**src/rtl/intdiv_sd2_acc_pkg.sv**
```systemverilog
// Purpose : shared SD2 digit encodings, command op codes and digit helpers for the intdiv SD2 accumulator.
// Latency : n/a (package).
// Backpressure: n/a (package).
// Contents: SD_ZERO/SD_POS1/SD_NEG1 digit codes, op_e command codes, sd_canon() digit canonicaliser.
package intdiv_sd2_acc_pkg;

  // Digit (p,n) encodes value p-n; 2'b11 is legal on input and means zero.
  localparam logic [1:0] SD_ZERO = 2'b00;
  localparam logic [1:0] SD_POS1 = 2'b10;
  localparam logic [1:0] SD_NEG1 = 2'b01;

  typedef enum logic [1:0] {
    OP_LOAD = 2'b00,
    OP_SUB  = 2'b01,
    OP_ADD  = 2'b10,
    OP_SHL  = 2'b11
  } op_e;

  // Fold the redundant zero (11) onto 00 so every driven digit is canonical.
  function automatic logic [1:0] sd_canon(input logic [1:0] d);
    return (d == 2'b11) ? SD_ZERO : d;
  endfunction

endpackage

```
**src/rtl/intdiv_sd2_digit.sv**
```systemverilog
// Purpose : one SD2 digit cell; splits digit +/- b into an outgoing transfer c and an interim s.
// Latency : combinational.
// Backpressure: none (pure function of its inputs).
// Ports   : digit (p,n) in, b divisor bit in, op_add (1=add,0=sub) in; c transfer out, s interim magnitude out.
module intdiv_sd2_digit
  import intdiv_sd2_acc_pkg::*;
(
  input  logic [1:0] digit,
  input  logic       b,
  input  logic       op_add,
  output logic       c,
  output logic       s
);

  logic w_p;
  logic w_n;

  // Treat the redundant 11 as zero before any arithmetic.
  assign w_p = digit[1] & ~digit[0];
  assign w_n = digit[0] & ~digit[1];

  // |s| is the parity of t = p - n +/- b in both modes.
  assign s = w_p ^ w_n ^ b;

  // Add: t = p-n+b, transfer when t >= 1.  Sub: t = p-n-b, transfer when t < 0.
  assign c = op_add ? (w_p | (b & ~w_n))
                    : (w_n | (b & ~w_p));

endmodule

```
**src/rtl/intdiv_sd2_acc.sv**
```systemverilog
// Purpose : W-digit SD2 partial-remainder register with carry-free LOAD/SUB/ADD/SHL and a registered result.
// Latency : 1 clk from command accept to res_valid with updated acc/msd_out; 1 op/clk back-to-back.
// Backpressure: cmd_ready = ~res_valid | res_ready; while a result is held unconsumed all state holds.
// Ports   : clk, rst (sync, active-high); cmd_valid/cmd_ready/cmd_op/cmd_sd/cmd_bin command side;
//           res_valid/res_ready result handshake; acc (W SD2 digits) and msd_out (weight 2^W digit).
module intdiv_sd2_acc
  import intdiv_sd2_acc_pkg::*;
#(
  parameter int W = 8
) (
  input  logic           clk,
  input  logic           rst,
  input  logic           cmd_valid,
  output logic           cmd_ready,
  input  logic [1:0]     cmd_op,
  input  logic [2*W-1:0] cmd_sd,
  input  logic [W-1:0]   cmd_bin,
  output logic           res_valid,
  input  logic           res_ready,
  output logic [2*W-1:0] acc,
  output logic [1:0]     msd_out
);

  logic [2*W-1:0] r_acc;
  logic [1:0]     r_msd;
  logic           r_res_valid;

  logic           w_accept;
  logic           w_op_add;
  logic [W-1:0]   w_c;
  logic [W-1:0]   w_s;
  logic [W-1:0]   w_cin;
  logic [2*W-1:0] w_arith_acc;
  logic [2*W-1:0] w_load_acc;
  logic [1:0]     w_arith_msd;
  logic [2*W-1:0] w_nxt_acc;
  logic [1:0]     w_nxt_msd;

  assign cmd_ready = ~r_res_valid | res_ready;
  assign w_accept  = cmd_valid & cmd_ready;
  assign w_op_add  = (op_e'(cmd_op) == OP_ADD);

  // Each digit only sees its right-hand neighbour's transfer: no carry chain.
  assign w_cin = {w_c[W-2:0], 1'b0};

  for (genvar gi = 0; gi < W; gi++) begin : g_digit
    intdiv_sd2_digit u_digit (
      .digit  (r_acc[2*gi +: 2]),
      .b      (cmd_bin[gi]),
      .op_add (w_op_add),
      .c      (w_c[gi]),
      .s      (w_s[gi])
    );

    // Add: digit = c_in + s (s <= 0) -> (c_in, |s|).  Sub: digit = s - c_in -> (s, c_in).
    assign w_arith_acc[2*gi +: 2] = sd_canon(w_op_add ? {w_cin[gi], w_s[gi]}
                                                      : {w_s[gi], w_cin[gi]});
    assign w_load_acc[2*gi +: 2]  = sd_canon(cmd_sd[2*gi +: 2]);
  end

  // Top transfer leaves as a +1 (add) or -1 (sub) digit of weight 2^W.
  assign w_arith_msd = w_op_add ? {w_c[W-1], 1'b0} : {1'b0, w_c[W-1]};

  always_comb begin
    w_nxt_acc = r_acc;
    w_nxt_msd = r_msd;
    case (op_e'(cmd_op))
      OP_LOAD: begin
        w_nxt_acc = w_load_acc;
        w_nxt_msd = SD_ZERO;
      end
      OP_SHL: begin
        w_nxt_acc = {r_acc[2*W-3:0], SD_ZERO};
        w_nxt_msd = sd_canon(r_acc[2*W-1:2*W-2]);
      end
      default: begin
        w_nxt_acc = w_arith_acc;
        w_nxt_msd = w_arith_msd;
      end
    endcase
  end

  always_ff @(posedge clk) begin
    if (rst) begin
      r_acc       <= '0;
      r_msd       <= SD_ZERO;
      r_res_valid <= 1'b0;
    end else if (w_accept) begin
      r_acc       <= w_nxt_acc;
      r_msd       <= w_nxt_msd;
      r_res_valid <= 1'b1;
    end else if (res_ready) begin
      r_res_valid <= 1'b0;
    end
  end

  assign acc       = r_acc;
  assign msd_out   = r_msd;
  assign res_valid = r_res_valid;

endmodule

```
**config.mk**
```make
export PLATFORM = asap7
export DESIGN_NAME = intdiv_sd2_acc
export DESIGN_NICKNAME = d
export VERILOG_FILES = /design/src/rtl/intdiv_sd2_acc_pkg.sv /design/src/rtl/intdiv_sd2_digit.sv /design/src/rtl/intdiv_sd2_acc.sv
export SDC_FILE = /design/constraint.sdc
export NUM_CORES = 1
export LEC_CHECK = 0
export BUFFER_PORTS_ARGS = -buffer_cell BUFx2_ASAP7_75t_R
export CORE_MARGIN = 1.5
export CORE_UTILIZATION = 55
export CORNER = TC
export DETAILED_ROUTE_END_ITERATION = 10
export MAX_ROUTING_LAYER = M5
export PLACE_DENSITY = 0.84
export SYNTH_ARGS = -nofsm -noshare
export SYNTH_HDL_FRONTEND = slang
export SYNTH_SLANG_ARGS = --single-unit
```
**constraint.sdc**
```tcl
# times in ps, capacitances in fF
create_clock -name clk -period 370 [get_ports clk]
set_input_delay 55.5 -clock clk [delete_from_list [all_inputs] [get_ports clk]]
set_output_delay 55.5 -clock clk [all_outputs]
set_load 2 [all_outputs]
```
**asap7_excerpts/config.mk**
```make
# From asap7/config.mk (excerpt)
# A value set with ?= is a default, which the design's own settings replace.
export DONT_USE_CELLS          = *x1p*_ASAP7* *xp*_ASAP7*
export DONT_USE_CELLS          += SDF* ICG*
export IO_PLACER_H             ?= M4
export IO_PLACER_V             ?= M5
export MIN_ROUTING_LAYER       ?= M2
export MIN_CLK_ROUTING_LAYER   ?= M4
export MAX_ROUTING_LAYER       ?= M7
```
**asap7_excerpts/tech.lef**
```lef
# From asap7/lef/asap7_tech_1x_201209.lef (excerpt)
LAYER M1
  TYPE ROUTING ;
  DIRECTION VERTICAL ;
  PITCH 0.036 ;
  WIDTH 0.018 ;
END M1
LAYER M2
  TYPE ROUTING ;
  DIRECTION HORIZONTAL ;
  WIDTH 0.018 ;
  PITCH 0.045 0.036 ;
END M2
LAYER M3
  TYPE ROUTING ;
  DIRECTION VERTICAL ;
  PITCH 0.036 ;
  WIDTH 0.018 ;
END M3
LAYER M4
  TYPE ROUTING ;
  DIRECTION HORIZONTAL ;
  PITCH 0.048 ;
  WIDTH 0.024 ;
END M4
LAYER M5
  TYPE ROUTING ;
  DIRECTION VERTICAL ;
  PITCH 0.048 ;
  WIDTH 0.024 ;
END M5
LAYER M6
  TYPE ROUTING ;
  DIRECTION HORIZONTAL ;
  PITCH 0.064 ;
  WIDTH 0.032 ;
END M6
LAYER M7
  TYPE ROUTING ;
  DIRECTION VERTICAL ;
  PITCH 0.064 ;
  WIDTH 0.032 ;
  TYPE ROUTING ;
  DIRECTION VERTICAL ;
END M7
# From asap7/lef/asap7sc7p5t_28_R_1x_220121a.lef (excerpt)
SITE asap7sc7p5t
  CLASS CORE ;
  SIZE 0.054 BY 0.270 ;
END asap7sc7p5t
```
**asap7_excerpts/setRC.tcl**
```tcl
# From asap7/setRC.tcl (excerpt)
# kohm/um and fF/um, for estimates until the routed wires are extracted.
set_layer_rc -layer M2 -resistance 4.62311E-02 -capacitance 1.84542E-01
set_layer_rc -layer M3 -resistance 3.63251E-02 -capacitance 1.53955E-01
set_layer_rc -layer M4 -resistance 2.03083E-02 -capacitance 1.89434E-01
set_layer_rc -layer M5 -resistance 1.93005E-02 -capacitance 1.71593E-01
set_layer_rc -layer M6 -resistance 1.18619E-02 -capacitance 1.76146E-01
set_layer_rc -layer M7 -resistance 1.25311E-02 -capacitance 1.47030E-01
set_wire_rc -signal -resistance 3.23151E-02 -capacitance 1.73323E-01
set_wire_rc -clock -resistance 5.13971E-02 -capacitance 1.44549E-01
```
**asap7_excerpts/cells.lib**
```liberty
/* An excerpt, not the whole library; the values are those that the flow read. Cells: for some kinds
   of gate, the type with the most instances after synthesis of the first run. Some cells of the
   worst setup path after layout of the first run are included. Some of that path's arcs have their
   delay table, in full. Of an arc's conditions, only those that set its delay on the path are kept.
   The other tables are samples, cut to their first index points. All files have the units and
   conditions of the first. Other cells, attributes and tables are omitted. */
/* asap7/lib/NLDM/asap7sc7p5t_AO_RVT_TT_nldm_211120.lib.gz */
library (asap7sc7p5t_AO_RVT_TT_nldm_211120) {
  delay_model : table_lookup;
  capacitive_load_unit (1,ff);
  leakage_power_unit : "1pW";
  time_unit : "1ps";
  voltage_unit : "1V";
  input_threshold_pct_fall : 50;
  input_threshold_pct_rise : 50;
  nom_temperature : 25;
  nom_voltage : 0.7;
  output_threshold_pct_fall : 50;
  output_threshold_pct_rise : 50;
  slew_lower_threshold_pct_fall : 10;
  slew_lower_threshold_pct_rise : 10;
  slew_upper_threshold_pct_fall : 90;
  slew_upper_threshold_pct_rise : 90;
  operating_conditions (PVT_0P7V_25C) {
    process : 1;
    temperature : 25;
    voltage : 0.7;
  }
  lu_table_template (delay_template_7x7_x1) {
    variable_1 : input_net_transition;
    variable_2 : total_output_net_capacitance;
  }
  cell (AO32x1_ASAP7_75t_R) {
    area : 0.11664;
    pin (Y) {
      direction : output;
      function : "(A1 * A2 * A3) + (B1 * B2)";
      timing () {
        related_pin : "B1";
        timing_sense : positive_unate;
        timing_type : combinational;
        when : "(A1 * A2 * !A3 * B2)";
        cell_rise (delay_template_7x7_x1) {
          index_1 ("5, 10, 20, 40, 80, 160, 320");
          index_2 ("0.72, 1.44, 2.88, 5.76, 11.52, 23.04, 46.08");
          values ( \
            "22.8149, 26.7738, 33.4418, 45.3879, 68.2993, 113.722, 204.447", \
            "24.3975, 28.3548, 35.023, 46.9816, 69.9003, 115.316, 206.045", \
            "27.4928, 31.416, 38.1013, 50.0674, 72.9911, 118.434, 209.165", \
            "33.0769, 37.0781, 43.7982, 55.8024, 78.7495, 124.196, 214.93", \
            "40.7469, 44.8893, 51.7971, 64.0527, 87.1666, 132.56, 223.269", \
            "51.1374, 55.6037, 62.7377, 75.0763, 98.302, 144.04, 234.783", \
            "64.6468, 69.7932, 77.6064, 90.3568, 113.556, 159.222, 250.264" \
          );
        }
      }
    }
    pin (A1) {
      direction : input;
      capacitance : 0.502399;
    }
    pin (A2) {
      direction : input;
      capacitance : 0.416872;
    }
    pin (A3) {
      direction : input;
      capacitance : 0.465327;
    }
    pin (B1) {
      direction : input;
      capacitance : 0.443051;
    }
    pin (B2) {
      direction : input;
      capacitance : 0.401133;
    }
  }
}
/* asap7/lib/NLDM/asap7sc7p5t_INVBUF_RVT_TT_nldm_220122.lib.gz */
library (asap7sc7p5t_INVBUF_RVT_TT_nldm_211120) {
  cell (INVx1_ASAP7_75t_R) {
    area : 0.04374;
    leakage_power () {
      value : 51.1588;
    }
    pin (Y) {
      direction : output;
      function : "!A";
    }
    pin (A) {
      direction : input;
      capacitance : 0.619928;
    }
  }
}
/* asap7/lib/NLDM/asap7sc7p5t_SEQ_RVT_TT_nldm_220123.lib */
library (asap7sc7p5t_SEQ_RVT_TT_nldm_220123) {
  power_lut_template (passive_power_template_7x1) {
    variable_1 : input_transition_time;
  }
  cell (DFFHQNx1_ASAP7_75t_R) {
    area : 0.2916;
    leakage_power () {
      value : 229.737;
    }
    pin (QN) {
      direction : output;
      function : "IQN";
    }
    pin (CLK) {
      direction : input;
      capacitance : 0.474736;
      internal_power () {
        when : "(!D * !QN)";
        fall_power (passive_power_template_7x1) {
          index_1 ("5, 10");
          values ( \
            "0.573837, 0.570405" \
          );
        }
      }
    }
    pin (D) {
      direction : input;
      capacitance : 0.558822;
    }
    ff (IQN,IQNN) {
      clocked_on : "CLK";
      next_state : "!D";
    }
  }
}
/* asap7/lib/NLDM/asap7sc7p5t_SIMPLE_RVT_TT_nldm_211120.lib.gz */
library (asap7sc7p5t_SIMPLE_RVT_TT_nldm_211120) {
  lu_table_template (delay_template_7x7_x1) {
    variable_1 : input_net_transition;
    variable_2 : total_output_net_capacitance;
  }
  cell (AND3x1_ASAP7_75t_R) {
    area : 0.08748;
    leakage_power () {
      value : 100.76;
    }
    pin (Y) {
      direction : output;
      function : "(A * B * C)";
      timing () {
        related_pin : "B";
        timing_sense : positive_unate;
        timing_type : combinational;
        cell_rise (delay_template_7x7_x1) {
          index_1 ("5, 10, 20, 40, 80, 160, 320");
          index_2 ("0.72, 1.44, 2.88, 5.76, 11.52, 23.04, 46.08");
          values ( \
            "22.9573, 26.7061, 33.1734, 44.982, 67.8443, 113.285, 204.001", \
            "24.1001, 27.8392, 34.2918, 46.1185, 68.9829, 114.424, 205.138", \
            "26.3619, 30.0796, 36.5231, 48.3377, 71.2109, 116.645, 207.375", \
            "30.2558, 34.1009, 40.6426, 52.5282, 75.4107, 120.863, 211.598", \
            "36.0929, 39.9638, 46.6283, 58.6928, 81.8073, 127.282, 218.033", \
            "44.0733, 48.1499, 54.9234, 67.0659, 90.2441, 136.11, 226.82", \
            "55.2132, 59.7234, 66.812, 79.244, 102.313, 148.075, 239.221" \
          );
        }
      }
    }
    pin (A) {
      direction : input;
      capacitance : 0.589755;
    }
    pin (B) {
      direction : input;
      capacitance : 0.553015;
    }
    pin (C) {
      direction : input;
      capacitance : 0.55229;
    }
  }
  cell (FAx1_ASAP7_75t_R) {
    area : 0.20412;
    pin (CON) {
      direction : output;
      function : "(!A * !B) + (!A * !CI) + (!B * !CI)";
    }
    pin (SN) {
      direction : output;
      function : "(A * B * !CI) + (A * !B * CI) + (!A * B * CI) + (!A * !B * !CI)";
      timing () {
        related_pin : "B";
        timing_sense : non_unate;
        timing_type : combinational;
        cell_fall (delay_template_7x7_x1) {
          index_1 ("5, 10, 20, 40, 80, 160, 320");
          index_2 ("0.72, 1.44, 2.88, 5.76, 11.52, 23.04, 46.08");
          values ( \
            "36.9205, 50.6579, 77.52, 131.066, 237.31, 449.432, 874.429", \
            "38.1933, 51.9429, 78.9884, 132.571, 238.872, 450.841, 876.014", \
            "41.1513, 55.1038, 82.0591, 135.794, 242.384, 454.345, 879.263", \
            "47.3629, 61.1132, 88.0844, 141.621, 248.016, 460.581, 885.519", \
            "58.2256, 73.4846, 101.631, 154.981, 261.204, 473.669, 898.669", \
            "73.1688, 91.3901, 123.849, 180.847, 286.859, 498.827, 925.256", \
            "93.7996, 116.304, 155.698, 223.472, 338.522, 551.384, 973.823" \
          );
        }
      }
    }
    pin (A) {
      direction : input;
      capacitance : 1.82696;
    }
    pin (B) {
      direction : input;
      capacitance : 1.99671;
    }
    pin (CI) {
      direction : input;
      capacitance : 1.49446;
    }
  }
  cell (OR4x1_ASAP7_75t_R) {
    area : 0.10206;
    leakage_power () {
      value : 88.8269;
    }
    pin (Y) {
      direction : output;
      function : "(A) + (B) + (C) + (D)";
    }
    pin (A) {
      direction : input;
      capacitance : 0.596175;
    }
    pin (B) {
      direction : input;
      capacitance : 0.551855;
    }
    pin (C) {
      direction : input;
      capacitance : 0.547777;
    }
    pin (D) {
      direction : input;
      capacitance : 0.567232;
    }
  }
}
```
# [After elaboration in Yosys (flattened, before gate mapping)]
# Index checks and enable logic that the tools add are counted.
[totals] rom_bits=0 mem_bits_rw=0 n_memories=0 input_bits=30 latchBits=0 elab_cells=161 reg_bits=19
[op_classes] order_cmp=0 n_eq_ne=19 reduce_logical=2 n_mux=38 n_div=0 add_sub_neg=0 n_mul=0 bitwise_logic=99 shift=0
[op_table] operator="2-to-1 mux 2 bit" count=26
[op_table] operator="== test 2 bit (second input constant)" count=19
[op_table] operator="bitwise AND 1 bit" count=33
[op_table] operator="inverter 1 bit" count=33
[op_table] operator="case mux 16 bit (2 select lines)" count=1
[op_table] operator="OR 1 bit" count=17
[op_table] operator="bitwise XOR 1 bit" count=16
[op_table] operator="2-to-1 mux 1 bit" count=10
[op_table] operator="case mux 2 bit (2 select lines)" count=1
[op_table] operator="zero test 2 bit" count=1
[op_table] operator="nonzero test 2 bit" count=1

# [Depth between registers and ports, before layout]
# Gate-level depths: netlist of the first run.
[logic_depth] ltp_word=10 depth_mapped=7

# [Modules after synthesis]
# A second synthesis of the first run with hierarchy kept.
[unflattened] cells_unflattened=252 hier_area_um2=27.235
[modules_own_cells] module="intdiv_sd2_acc" instances=1 seq_area_each_um2=5.540 cells_each=180 area_each_um2=20.004
[modules_own_cells] module="intdiv_sd2_digit" instances=8 seq_area_each_um2=0.000 cells_each=9 area_each_um2=0.904

# [Least setup slack after synthesis of the first run]
# Ideal clock, no wire load.
[synth_timing] kind="flip-flop to flip-flop" start="register r_acc[14], in the netlist acc[14]" end="register r_acc[15], in the netlist acc[15]" stages_incl_launch_ff=8 path_slack_ps=50.1 arrival_ps=302.5 setup_time_ps=17.4 t_required_ps=352.6 path_cell_list="DFFHQNx1 INVx1 FAx1 INVx1 AND3x1 OR3x1 AO32x1 OA21x2"
[synth_via] elab_chain_len=8
[synth_rtl] item="start: declaration" line_no="intdiv_sd2_acc.sv:24" rtl="logic [2*W-1:0] r_acc;"
[synth_rtl] item="start signal: assignment" line_no="intdiv_sd2_acc.sv:89" rtl="r_acc <= w_nxt_acc;"
[synth_rtl] item="inverter 1 bit" line_no="intdiv_sd2_digit.sv:19" rtl="assign w_p = digit[1] & ~digit[0];"
[synth_rtl] item="bitwise AND 1 bit" line_no="intdiv_sd2_digit.sv:19"
[synth_rtl] item="bitwise XOR 1 bit (*) (2 in a row)" line_no="intdiv_sd2_digit.sv:23" rtl="assign s = w_p ^ w_n ^ b;"
[synth_rtl] item="2-to-1 mux 2 bit (*)" line_no="intdiv_sd2_acc.sv:56" rtl="assign w_arith_acc[2*gi +: 2] = sd_canon(w_op_add ? {w_cin[gi], w_s[gi]}"
[synth_rtl] item="== test 2 bit" line_no="intdiv_sd2_acc_pkg.sv:21" rtl="return (d == 2'b11) ? SD_ZERO : d;"
[synth_rtl] item="2-to-1 mux 2 bit (*)" line_no="intdiv_sd2_acc_pkg.sv:21"
[synth_rtl] item="case mux 16 bit (2 select lines) (*)" line_no="intdiv_sd2_acc.sv:67" rtl="case (op_e'(cmd_op))"
# Mark *: on every way between the ends. The rest lies on a longest branch, timed or not.
# A chain may end at the register's enable or synchronous reset.

# [Worst setup path in the final report of the first run]
# Ends and elaborated chain as after synthesis.

# [Cells and area after synthesis of the first run, for the excerpt's cell types]
[synth_cells_by_type] cell_type="INVx1" count=41 area_um2=1.793
[synth_cells_by_type] cell_type="OR4x1" count=30 area_um2=3.062
[synth_cells_by_type] cell_type="DFFHQNx1" count=19 area_um2=5.540
[synth_cells_by_type] cell_type="AND3x1" count=18 area_um2=1.575
[synth_cells_by_type] cell_type="AO32x1" count=5 area_um2=0.583
[synth_cells_by_type] cell_type="FAx1" count=2 area_um2=0.408
[synth_cells_by_type] cell_type="other types (25)" count=147 area_um2=17.336
[synth_cells_by_type] cell_type="total" count=262 area_um2=30.297

# [Worst setup path after layout of the first run, arc by arc]
# Loads are pin plus wire capacitance. Wire resistance can move a delay away from a plain table lookup.
[layout_path_start] kind="flip-flop to flip-flop" launch_clk_at_ps=46.5
[layout_arcs] cell_type="DFFHQNx1" pins="CLK to QN" edges="rise to fall" wire_delay_in_ps=0.0 input_slew_ps=35.1 fanout=3 load_cap_fF=3.67 cell_delay_ps=71.5
[layout_arcs] cell_type="INVx1" pins="A to Y" edges="fall to rise" wire_delay_in_ps=0.4 input_slew_ps=41.3 fanout=4 load_cap_fF=4.14 cell_delay_ps=33.6
[layout_arcs] cell_type="FAx1" pins="B to SN" edges="rise to fall" wire_delay_in_ps=0.3 input_slew_ps=44.9 fanout=1 load_cap_fF=0.74 cell_delay_ps=49.0
[layout_arcs] cell_type="BUFx3" pins="A to Y" edges="fall to fall" wire_delay_in_ps=0.1 input_slew_ps=29.8 fanout=5 load_cap_fF=3.68 cell_delay_ps=28.3
[layout_arcs] cell_type="INVx1" pins="A to Y" edges="fall to rise" wire_delay_in_ps=0.3 input_slew_ps=13.8 fanout=2 load_cap_fF=1.22 cell_delay_ps=12.0
[layout_arcs] cell_type="AND3x1" pins="B to Y" edges="rise to rise" wire_delay_in_ps=0.1 input_slew_ps=14.7 fanout=1 load_cap_fF=0.60 cell_delay_ps=24.5
[layout_arcs] cell_type="OR3x1" pins="C to Y" edges="rise to rise" wire_delay_in_ps=0.0 input_slew_ps=12.8 fanout=1 load_cap_fF=0.65 cell_delay_ps=16.5
[layout_arcs] cell_type="AO32x1" pins="B1 to Y" edges="rise to rise" wire_delay_in_ps=0.1 input_slew_ps=9.2 fanout=1 load_cap_fF=0.68 cell_delay_ps=23.9
[layout_arcs] cell_type="OA21x2" pins="A1 to Y" edges="rise to rise" wire_delay_in_ps=0.1 input_slew_ps=13.5 fanout=1 load_cap_fF=0.60 cell_delay_ps=21.6
[layout_capture] arrival_ps=328.7 t_required_ps=409.8 path_slack_ps=81.1

==> impl_metrics.ini, run 1 <==
[run_status]
outcome = complete, no violations

[die]
ios = 50
start_util_pct = 56.2
core-area_um2 = 53.9
die_y_um = 10.4
die-area_um2 = 109
die_w_um = 10.4
num_rows = 27

[worst_hold_path]
hold_start = cmd_valid
hold_path_class = in2reg
holdPathEnd = res_valid$_SDFFE_PP0P_
hold_depth = 3

[clocking]
htreeDepth = 1
cts_resized = 0
clkTransAtPathRegs_ps = 36
cts_tree = built
cts_setup_buffers = 0
cts_root_buffer = BUFx2
holdBufCountCts = 0
clockBufferDepth = 2
cts_buffers = 3
clkLatencyLatePin_ps = 47
clock-sinks = 19

[layout]
diodes = 0
drive_gt1_share_pct = 37.2
synthToLayoutAreaGrowth_pct = 12.3
n_fill_cell = 317
nets = 331

[setup_path]
start_kind = flop
r2r_start = acc[14]$_SDFFE_PP0P_
crit_required_ps = 410
crit_fanout = 5
r2r_slack_ps = 81
crit_arrival_ps = 329
critPathCaptureType = flop
path_class = reg2reg
worstReg2RegEnd = acc[15]$_SDFFE_PP0P_
reg2reg_depth = 8

[sta]
period_share_pct = 78.1
rsz0062_at_grt = no
fin_skew_ps = 3.73
tns_ps = 0
worst_pin_slew_ps = 160
layout_min_cycle_time_ps = 289
slew_viol_final = 0
setup_viol = 0
slew_headroom_pct = 49.9
finalHoldViolations = 0
fmax_mhz = 3460

[routing]
viasPerCell = 7.31
ant_nets = 0
drc = 0
m4_length_um = 58
drtIter0Drc = 38
m2_length_um = 260
via_count = 2574
wl_um = 647
wl_m3_um = 297
first_pass_iters = 2
wl_per_cell_um = 1.84

[global_routing]
gr-total-overflow = 0
grt_usage_pct = 9.08
grt_pass1_wl_um = 1040
grt_pass1_vias = 2360
grt_max_degree = 24

[place]
hpwlAfterDp_um = 500
portBuffers = 49
place.gp.congestion = 0.623

[power]
ir_worst_vdd_mv = 1.42
p_leak_nw = 25.5
power.density_nw_per_um2 = 5970
p_total_mw = 0.203

[logic_synthesis]
synth_nets = 294
ys_ff_latch = 19
avgSynthCellArea_um2 = 0.116
ys.warnings.count = 1
syn-instance-count = 262
ys_seq_area_share_pct = 18.3
synthesis.area_um2 = 30.3
ys_types = 31

[run]
drv_cap = 0
## logic make-up (layout without fill, tap and decap cells)
logic type	after synthesis	in the layout	synth area share, %
XOR/XNOR	20	20	10.9
AND/OR/NAND/NOR	95	95	29.4
flip-flops	19	19	18.3
AO/OA/AOI/OAI	60	60	26.7
buffers and inverters	66	102	13.5
adder cells (fa/ha/maj)	2	2	1.35
## per-stage QoR
step	setup slack, ps	utilization (%)	cells	hold slack (ps)	area, µm²
after CTS	82.5	63.1	352	31.7	34.0
after floorplan	50.1	-	262	53.6	30.3
after detailed placement	67.2	62.5	348	75.0	33.7
final	81.1	63.1	352	31.8	34.0
after global routing	72.4	63.1	352	32.0	34.0
after global placement	71.8	62.5	348	73.6	33.7
## per-layer routing
layer	GRT usage (%)	share of wire [%]	vias to the layer above
M3	13.8	46	183
M5	2.66	4.9	0
M7	-	0	-
M2	16.0	40	1355
M4	1.32	9.0	26
M1	-	-	1010
M6	-	0	0
## state kept, by name, indices dropped and copies added, names as in the netlist
signal,count
acc,16
msd_out,2
res_valid,1
## Yosys cell counts
cell type / n / area, µm²
OR4x1: 30 / 3.06
OA31x2: 1 / 0.219
INVx3: 3 / 0.219
DFFHQNx1: 19 / 5.54
BUFx12f: 1 / 0.262
INVx2: 3 / 0.175
AND2x2: 9 / 0.787
OR3x1: 25 / 2.19
AOI22x1: 2 / 0.292
INVx1: 41 / 1.79
OR4x2: 3 / 0.350
OAI21x1: 1 / 0.117
AO21x1: 5 / 0.437
AOI221x1: 11 / 2.25
BUFx6f: 3 / 0.437
AND2x4: 1 / 0.146
BUFx3: 7 / 0.612
BUFx2: 8 / 0.583
AO32x1: 5 / 0.583
FAx1: 2 / 0.408
AND3x1: 18 / 1.57
OA21x2: 7 / 0.714
NOR2x1: 3 / 0.262
XNOR2x1: 6 / 1.05
XNOR2x2: 14 / 2.25
OR2x2: 1 / 0.0875
OA211x2: 14 / 1.63
AOI21x1: 1 / 0.117
NAND2x1: 5 / 0.437
AO221x1: 1 / 0.146
AO22x1: 12 / 1.57
## cells in the final DEF (no fill, tap or decap), types with 6 or more instances in the layout
cell type,instances
OA211x2,14
XNOR2x1,6
INVx1,41
OR3x1,25
BUFx2,53
DFFHQNx1,19
AND2x2,9
AOI221x1,11
AO22x1,12
AND3x1,18
OA21x2,7
OR4x1,30
XNOR2x2,14
## critical path, stage by stage (launching register included)
cell	delay, ps
DFFHQNx1	71
INVx1	34
FAx1	49
BUFx3	28
INVx1	12
AND3x1	25
OR3x1	17
AO32x1	24
OA21x2	22
## worst max path at each step
stage | from | end | depth (start not counted)
4_1_cts | acc[14]$_SDFFE_PP0P_ | acc[15]$_SDFFE_PP0P_ | 8
3_5_place_dp | cmd_op[1] | acc[3]$_SDFFE_PP0P_ | 6
5_1_grt | acc[14]$_SDFFE_PP0P_ | acc[15]$_SDFFE_PP0P_ | 8
3_3_place_gp | cmd_op[1] | acc[3]$_SDFFE_PP0P_ | 6
2_1_floorplan | acc[14]$_SDFFE_PP0P_ | acc[15]$_SDFFE_PP0P_ | 7
6_report | acc[14]$_SDFFE_PP0P_ | acc[15]$_SDFFE_PP0P_ | 8
## area by class of cell
cell class	instances	area (µm²)	area share [%]
Timing Repair Buffer	51	3.75	11.0
Clock buffer	4	0.292	0.857
Tap cell	54	1.57	4.63
Multi-Input combinational cell	177	20.7	60.8
Sequential cell	19	5.54	16.3
Inverter	47	2.19	6.43
## power by group
| part | total (mW) | internal, mW | leakage [nW] | switching, mW |
|---|---|---|---|---|
| logic | 0.0958 | 0.0474 | 20.9 | 0.0483 |
| registers | 0.0763 | 0.0667 | 4.28 | 0.00954 |
| clock network | 0.0312 | 0.0111 | 0.273 | 0.0201 |
| total | 0.203 | 0.125 | 25.5 | 0.0780 |
No activity file was read; power rests on OpenSTA's default activity.
==> run 2: changes to the inputs <==
clock period = 293 ps   (was 370 ps; I/O delays follow)
==> run 2 against run 1 <==
Non-clock buffer count rose by 7. Via count rose by 3.1%. Clock-buffer cell count did not move. Global-route usage rose by 0.36 points. Sequential share of layout area fell by 0.41 points. Worst setup slack got worse by 67 ps. Largest power group unchanged.
==> impl_metrics.ini, run 2 (synthesis results as in run 1) <==
[routing]
drtIter0Drc = 94
drc = 0
wl_um = 667
wl_per_cell_um = 1.86
ant_nets = 0
first_pass_iters = 3
via_count = 2654
viasPerCell = 7.39

[setup_path]
crit_fanout = 5
path_buf_inv = 3
worstPathCellList = INVx2, FAx1, BUFx3, INVx1, AND3x1, OR3x1, AO32x1, OA21x2
cpMaxStageDelayCell = DFFHQNx1
critPathCaptureType = flop
path_class = reg2reg
start_kind = flop
crit_arrival_ps = 317
crit_family = flip-flops
crit_required_ps = 330
cp_slowest_stage_delay_ps = 74

[layout]
final_util_pct = 64.7
largest_reg_flops = 16
final_common_cell = BUFx2
diodes = 0
drive_gt1_share_pct = 39.0
layout_common_cells = BUFx2, INVx1, OR4x1, OR3x1, DFFHQNx1
n_fill_cell = 309
synthToLayoutAreaGrowth_pct = 15.2
nets = 338

[global_routing]
grt_pass1_wl_um = 1070
grt_util_m3_pct = 14.8
m2_usage_pct = 16.1
gr-total-overflow = 0
use_m4_pct = 1.62
grt_usage_pct = 9.43
grt_max_degree = 18
grt-busiest-layer = M2
grt_pass1_vias = 2394

[sta]
finalHoldViolations = 0
period_share_pct = 95.3
worst_pin_slew_ps = 86.0
setup_viol = 0
fmax_mhz = 3580
fin_skew_ps = 5.79
slew_headroom_pct = 73.1
layout_min_cycle_time_ps = 279
holdWs_ps = 16.3
slew_viol_final = 0
rsz0062_at_grt = no

[worst_hold_path]
hold_path_class = in2reg

[die]
die_y_um = 10.4
num_rows = 27
die_w_um = 10.4
core-area_um2 = 53.9
ios = 50
die-area_um2 = 109
start_util_pct = 56.2

[run]
drv_cap = 0

[power]
ir_worst_vdd_mv = 1.90
p_total_mw = 0.273
p_leak_nw = 26.9
power.density_nw_per_um2 = 7830

[clocking]
cts_root_buffer = BUFx2
cts_tree = built
cts_resized = 0
cts_setup_buffers = 0
holdBufCountCts = 0
clkTransAtPathRegs_ps = 41
htreeDepth = 1
clock-sinks = 19
clockBufferDepth = 2
clkLatencyLatePin_ps = 50
cts_buffers = 3

[run_status]
outcome = complete, no violations

[place]
hpwlAfterDp_um = 508
place.gp.congestion = 0.631
portBuffers = 49
[run 2: cell types whose count changed in the layout (fill, tap and decap cells not counted), sizes merged]
cell	change
BUF	+7
[run 2: path summary, 6_finish.rpt]
kind	startpoint	end	slack, ps	cells after the start
worst max-delay path	acc[14]$_SDFFE_PP0P_	acc[15]$_SDFFE_PP0P_	14	8
worst min-delay path	cmd_valid	res_valid$_SDFFE_PP0P_	16	3
worst max register to register	acc[14]$_SDFFE_PP0P_	acc[15]$_SDFFE_PP0P_	14	8
worst min register to register	acc[13]$_SDFFE_PP0P_	acc[13]$_SDFFE_PP0P_	74	1
[run 2: cell type report]
| type | count | area (µm²) | share of cell area (%) |
|---|---|---|---|
| Sequential cell | 19 | 5.54 | 15.9 |
| Clock buffer | 4 | 0.423 | 1.21 |
| Tap cell | 54 | 1.57 | 4.51 |
| Inverter | 47 | 2.20 | 6.31 |
| Multi-Input combinational cell | 177 | 20.7 | 59.3 |
| Timing Repair Buffer | 58 | 4.48 | 12.8 |
[run 2: worst min-delay path: cells and delay by family]
kind                   cells  cell delay (ps)
buffers and inverters      2               31
AOI/OAI and AO/OA          1               10
[run 2: report_power, final]
group / internal, mW / switching, mW / total [mW]
Clock: 0.0249 / 0.0275 / 0.0524
Sequential: 0.0842 / 0.0104 / 0.0946
Combinational: 0.0625 / 0.0638 / 0.126
Total: 0.172 / 0.102 / 0.273
[run 2: through the flow]
step | instances | setup slack [ps] | TNS, ps | area (µm²)
after floorplan | 262 | -11.7 | -21.7 | 30.3
after global placement | 355 | 23.8 | 0 | 34.5
after detailed placement | 355 | 23.0 | 0 | 34.5
after CTS | 359 | 16.3 | 0 | 34.9
after global routing | 359 | 6.52 | 0 | 34.9
final | 359 | 13.7 | 0 | 34.9
[run 2: layer usage]
layer	wire length [µm]	share of wire, %
M6	0	0
M2	259	39
M4	60	9.0
M5	27	4.0
M7	0	0
M3	321	48
==> run 3: changes to the inputs <==
BUFFER_PORTS_ARGS = -buffer_cell BUFx3_ASAP7_75t_R   (was -buffer_cell BUFx2_ASAP7_75t_R)
CORE_MARGIN = 1   (was 1.5)
CTS_BUF_LIST = BUFx16f_ASAP7_75t_R   (was default)
==> run 3 against run 2 <==
Die area down 18%. Design area rose by 3.1%. Highest routed layer unchanged. Critical path type unchanged. Critical endpoint is now acc[14]$_SDFFE_PP0P_. Non-clock buffer count decreased by 1.
==> impl_metrics.ini, run 3 (synthesis results as in run 1) <==
[clocking]
cts_buffers = 3
cts_setup_buffers = 0
clkLatencyLatePin_ps = 36
cts_root_buffer = BUFx16f
cts_tree = built
holdBufCountCts = 0
clockBufferDepth = 2
htreeDepth = 1
clkTransAtPathRegs_ps = 10
cts_resized = 0
clock-sinks = 19

[sta]
period_share_pct = 93.2
setup_viol = 0
slew_headroom_pct = 51.3
holdWs_ps = 32.4
layout_min_cycle_time_ps = 273
rsz0062_at_grt = no
tns_ps = 0
worst_pin_slew_ps = 156
fin_skew_ps = 1.18
slew_viol_final = 0
finalHoldViolations = 0
fmax_mhz = 3660

[power]
p_leak_nw = 29.5
p_clk_share_pct = 31.1
pwr-share-comb_pct = 39.8
p_sw_mw = 0.106
power.density_nw_per_um2 = 9180
p_int_mw = 0.224
swShare_pct = 32.1
p_seq_share_pct = 29.1
ir_worst_vdd_mv = 3.65

[layout]
synthToLayoutAreaGrowth_pct = 18.8
largest_reg_flops = 16
multi_input_area_um2 = 20.7
n_fill_cell = 303
drive_gt1_share_pct = 38.5
regArea_um2 = 5.54
nets = 337
final_common_cell = BUFx3
final_cells = 358
layout_common_cells = BUFx3, INVx1, OR4x1, OR3x1, DFFHQNx1
fin_area_um2 = 36.0
diodes = 0

[global_routing]
grt_pass1_vias = 2470
grt_usage_pct = 11.7
gr-total-overflow = 0
grt_pass1_wl_um = 1060
grt_max_degree = 24

[place]
dp.cells = 354
place.gp.congestion = 0.666
hpwlAfterDp_um = 495
portBuffers = 49
dpl_cell_area_um2 = 35.0

[routing]
via_count = 2607
ant_nets = 0
m4_length_um = 58
wl_m3_um = 317
m2_length_um = 245
drtIter0Drc = 50
viasPerCell = 7.28
drc = 0
first_pass_iters = 4
wl_per_cell_um = 1.81
wl_um = 648

[die]
die-area_um2 = 88.8
die_w_um = 9.42
start_util_pct = 56.6
die_y_um = 9.42
core-area_um2 = 53.5
num_rows = 27
ios = 50

[setup_path]
critPathCaptureType = flop
start_kind = flop
worstPathCellList = INVx2, FAx1, BUFx3, AND2x2, AO22x1, AO221x1, OA21x2
path_class = reg2reg
crit_fanout = 5
crit_arrival_ps = 305
crit_required_ps = 325
cpMaxStageDelayCell = DFFHQNx1
cp_slowest_stage_delay_ps = 65

[worst_hold_path]
hold_path_class = in2reg

[run_status]
outcome = complete, no violations

[run]
drv_cap = 0
[run 3: cell types whose count changed in the layout (fill, tap and decap cells not counted)]
cell	delta
BUFx3	+50
BUFx2	-52
INVx1	+1
BUFx6f	-2
BUFx16f	+3
BUFx10	-1
[run 3: worst max-delay path, delay by kind of cell, from the launching register on]
family,cells,cell delay (ps)
flops,1,65
compound gates,3,81
simple gates,1,24
buf+inv,2,52
fa+ha+maj,1,46
[run 3: layout make-up]
type | instances | share of cell area, %
clock buffers | 3 | 2.67
inverters | 47 | 6.12
multi-input cells | 177 | 57.5
well taps | 54 | 4.38
flip-flops and latches | 19 | 15.4
clock inverters | 1 | 0.122
repair buffers | 57 | 13.9
[run 3: routing by layer]
| layer | part of all wire [%] | track usage [%] | vias to the layer above |
|---|---|---|---|
| M7 | 0 | - | - |
| M6 | 0 | - | 0 |
| M5 | 4.2 | 2.97 | 0 |
| M4 | 9.0 | 1.40 | 30 |
| M3 | 49 | 18.6 | 175 |
| M2 | 38 | 20.3 | 1382 |
| M1 | - | - | 1020 |
[run 3: metrics by stage]
stage / power [mW] / worst slack (ps) / utilization [%]
after floorplan: 0.200 / -11.7 / -
after global placement: 0.227 / 25.3 / 65.3
after detailed placement: 0.228 / 20.4 / 65.3
after CTS: 0.329 / 22.6 / 67.2
after global routing: 0.338 / 12.2 / 67.2
final: 0.330 / 20.0 / 67.2
[run 3: worst paths after layout]
| path | cells after the start | startpoint | to | slack [ps] |
|---|---|---|---|---|
| worst max-delay path | 7 | acc[14]$_SDFFE_PP0P_ | acc[14]$_SDFFE_PP0P_ | 20 |
| worst min-delay path | 2 | rst | res_valid$_SDFFE_PP0P_ | 32 |
| worst max register to register | 7 | acc[14]$_SDFFE_PP0P_ | acc[14]$_SDFFE_PP0P_ | 20 |
| worst min register to register | 1 | acc[13]$_SDFFE_PP0P_ | acc[13]$_SDFFE_PP0P_ | 78 |
[run 3: power by group through the flow]
stage	Combinational, mW	Sequential [mW]	Clock [mW]
after floorplan	0.106	0.0938	0
after global placement	0.129	0.0975	0
after detailed placement	0.130	0.0976	0
after CTS	0.131	0.0960	0.103
after global routing	0.137	0.0965	0.105
final	0.131	0.0961	0.103
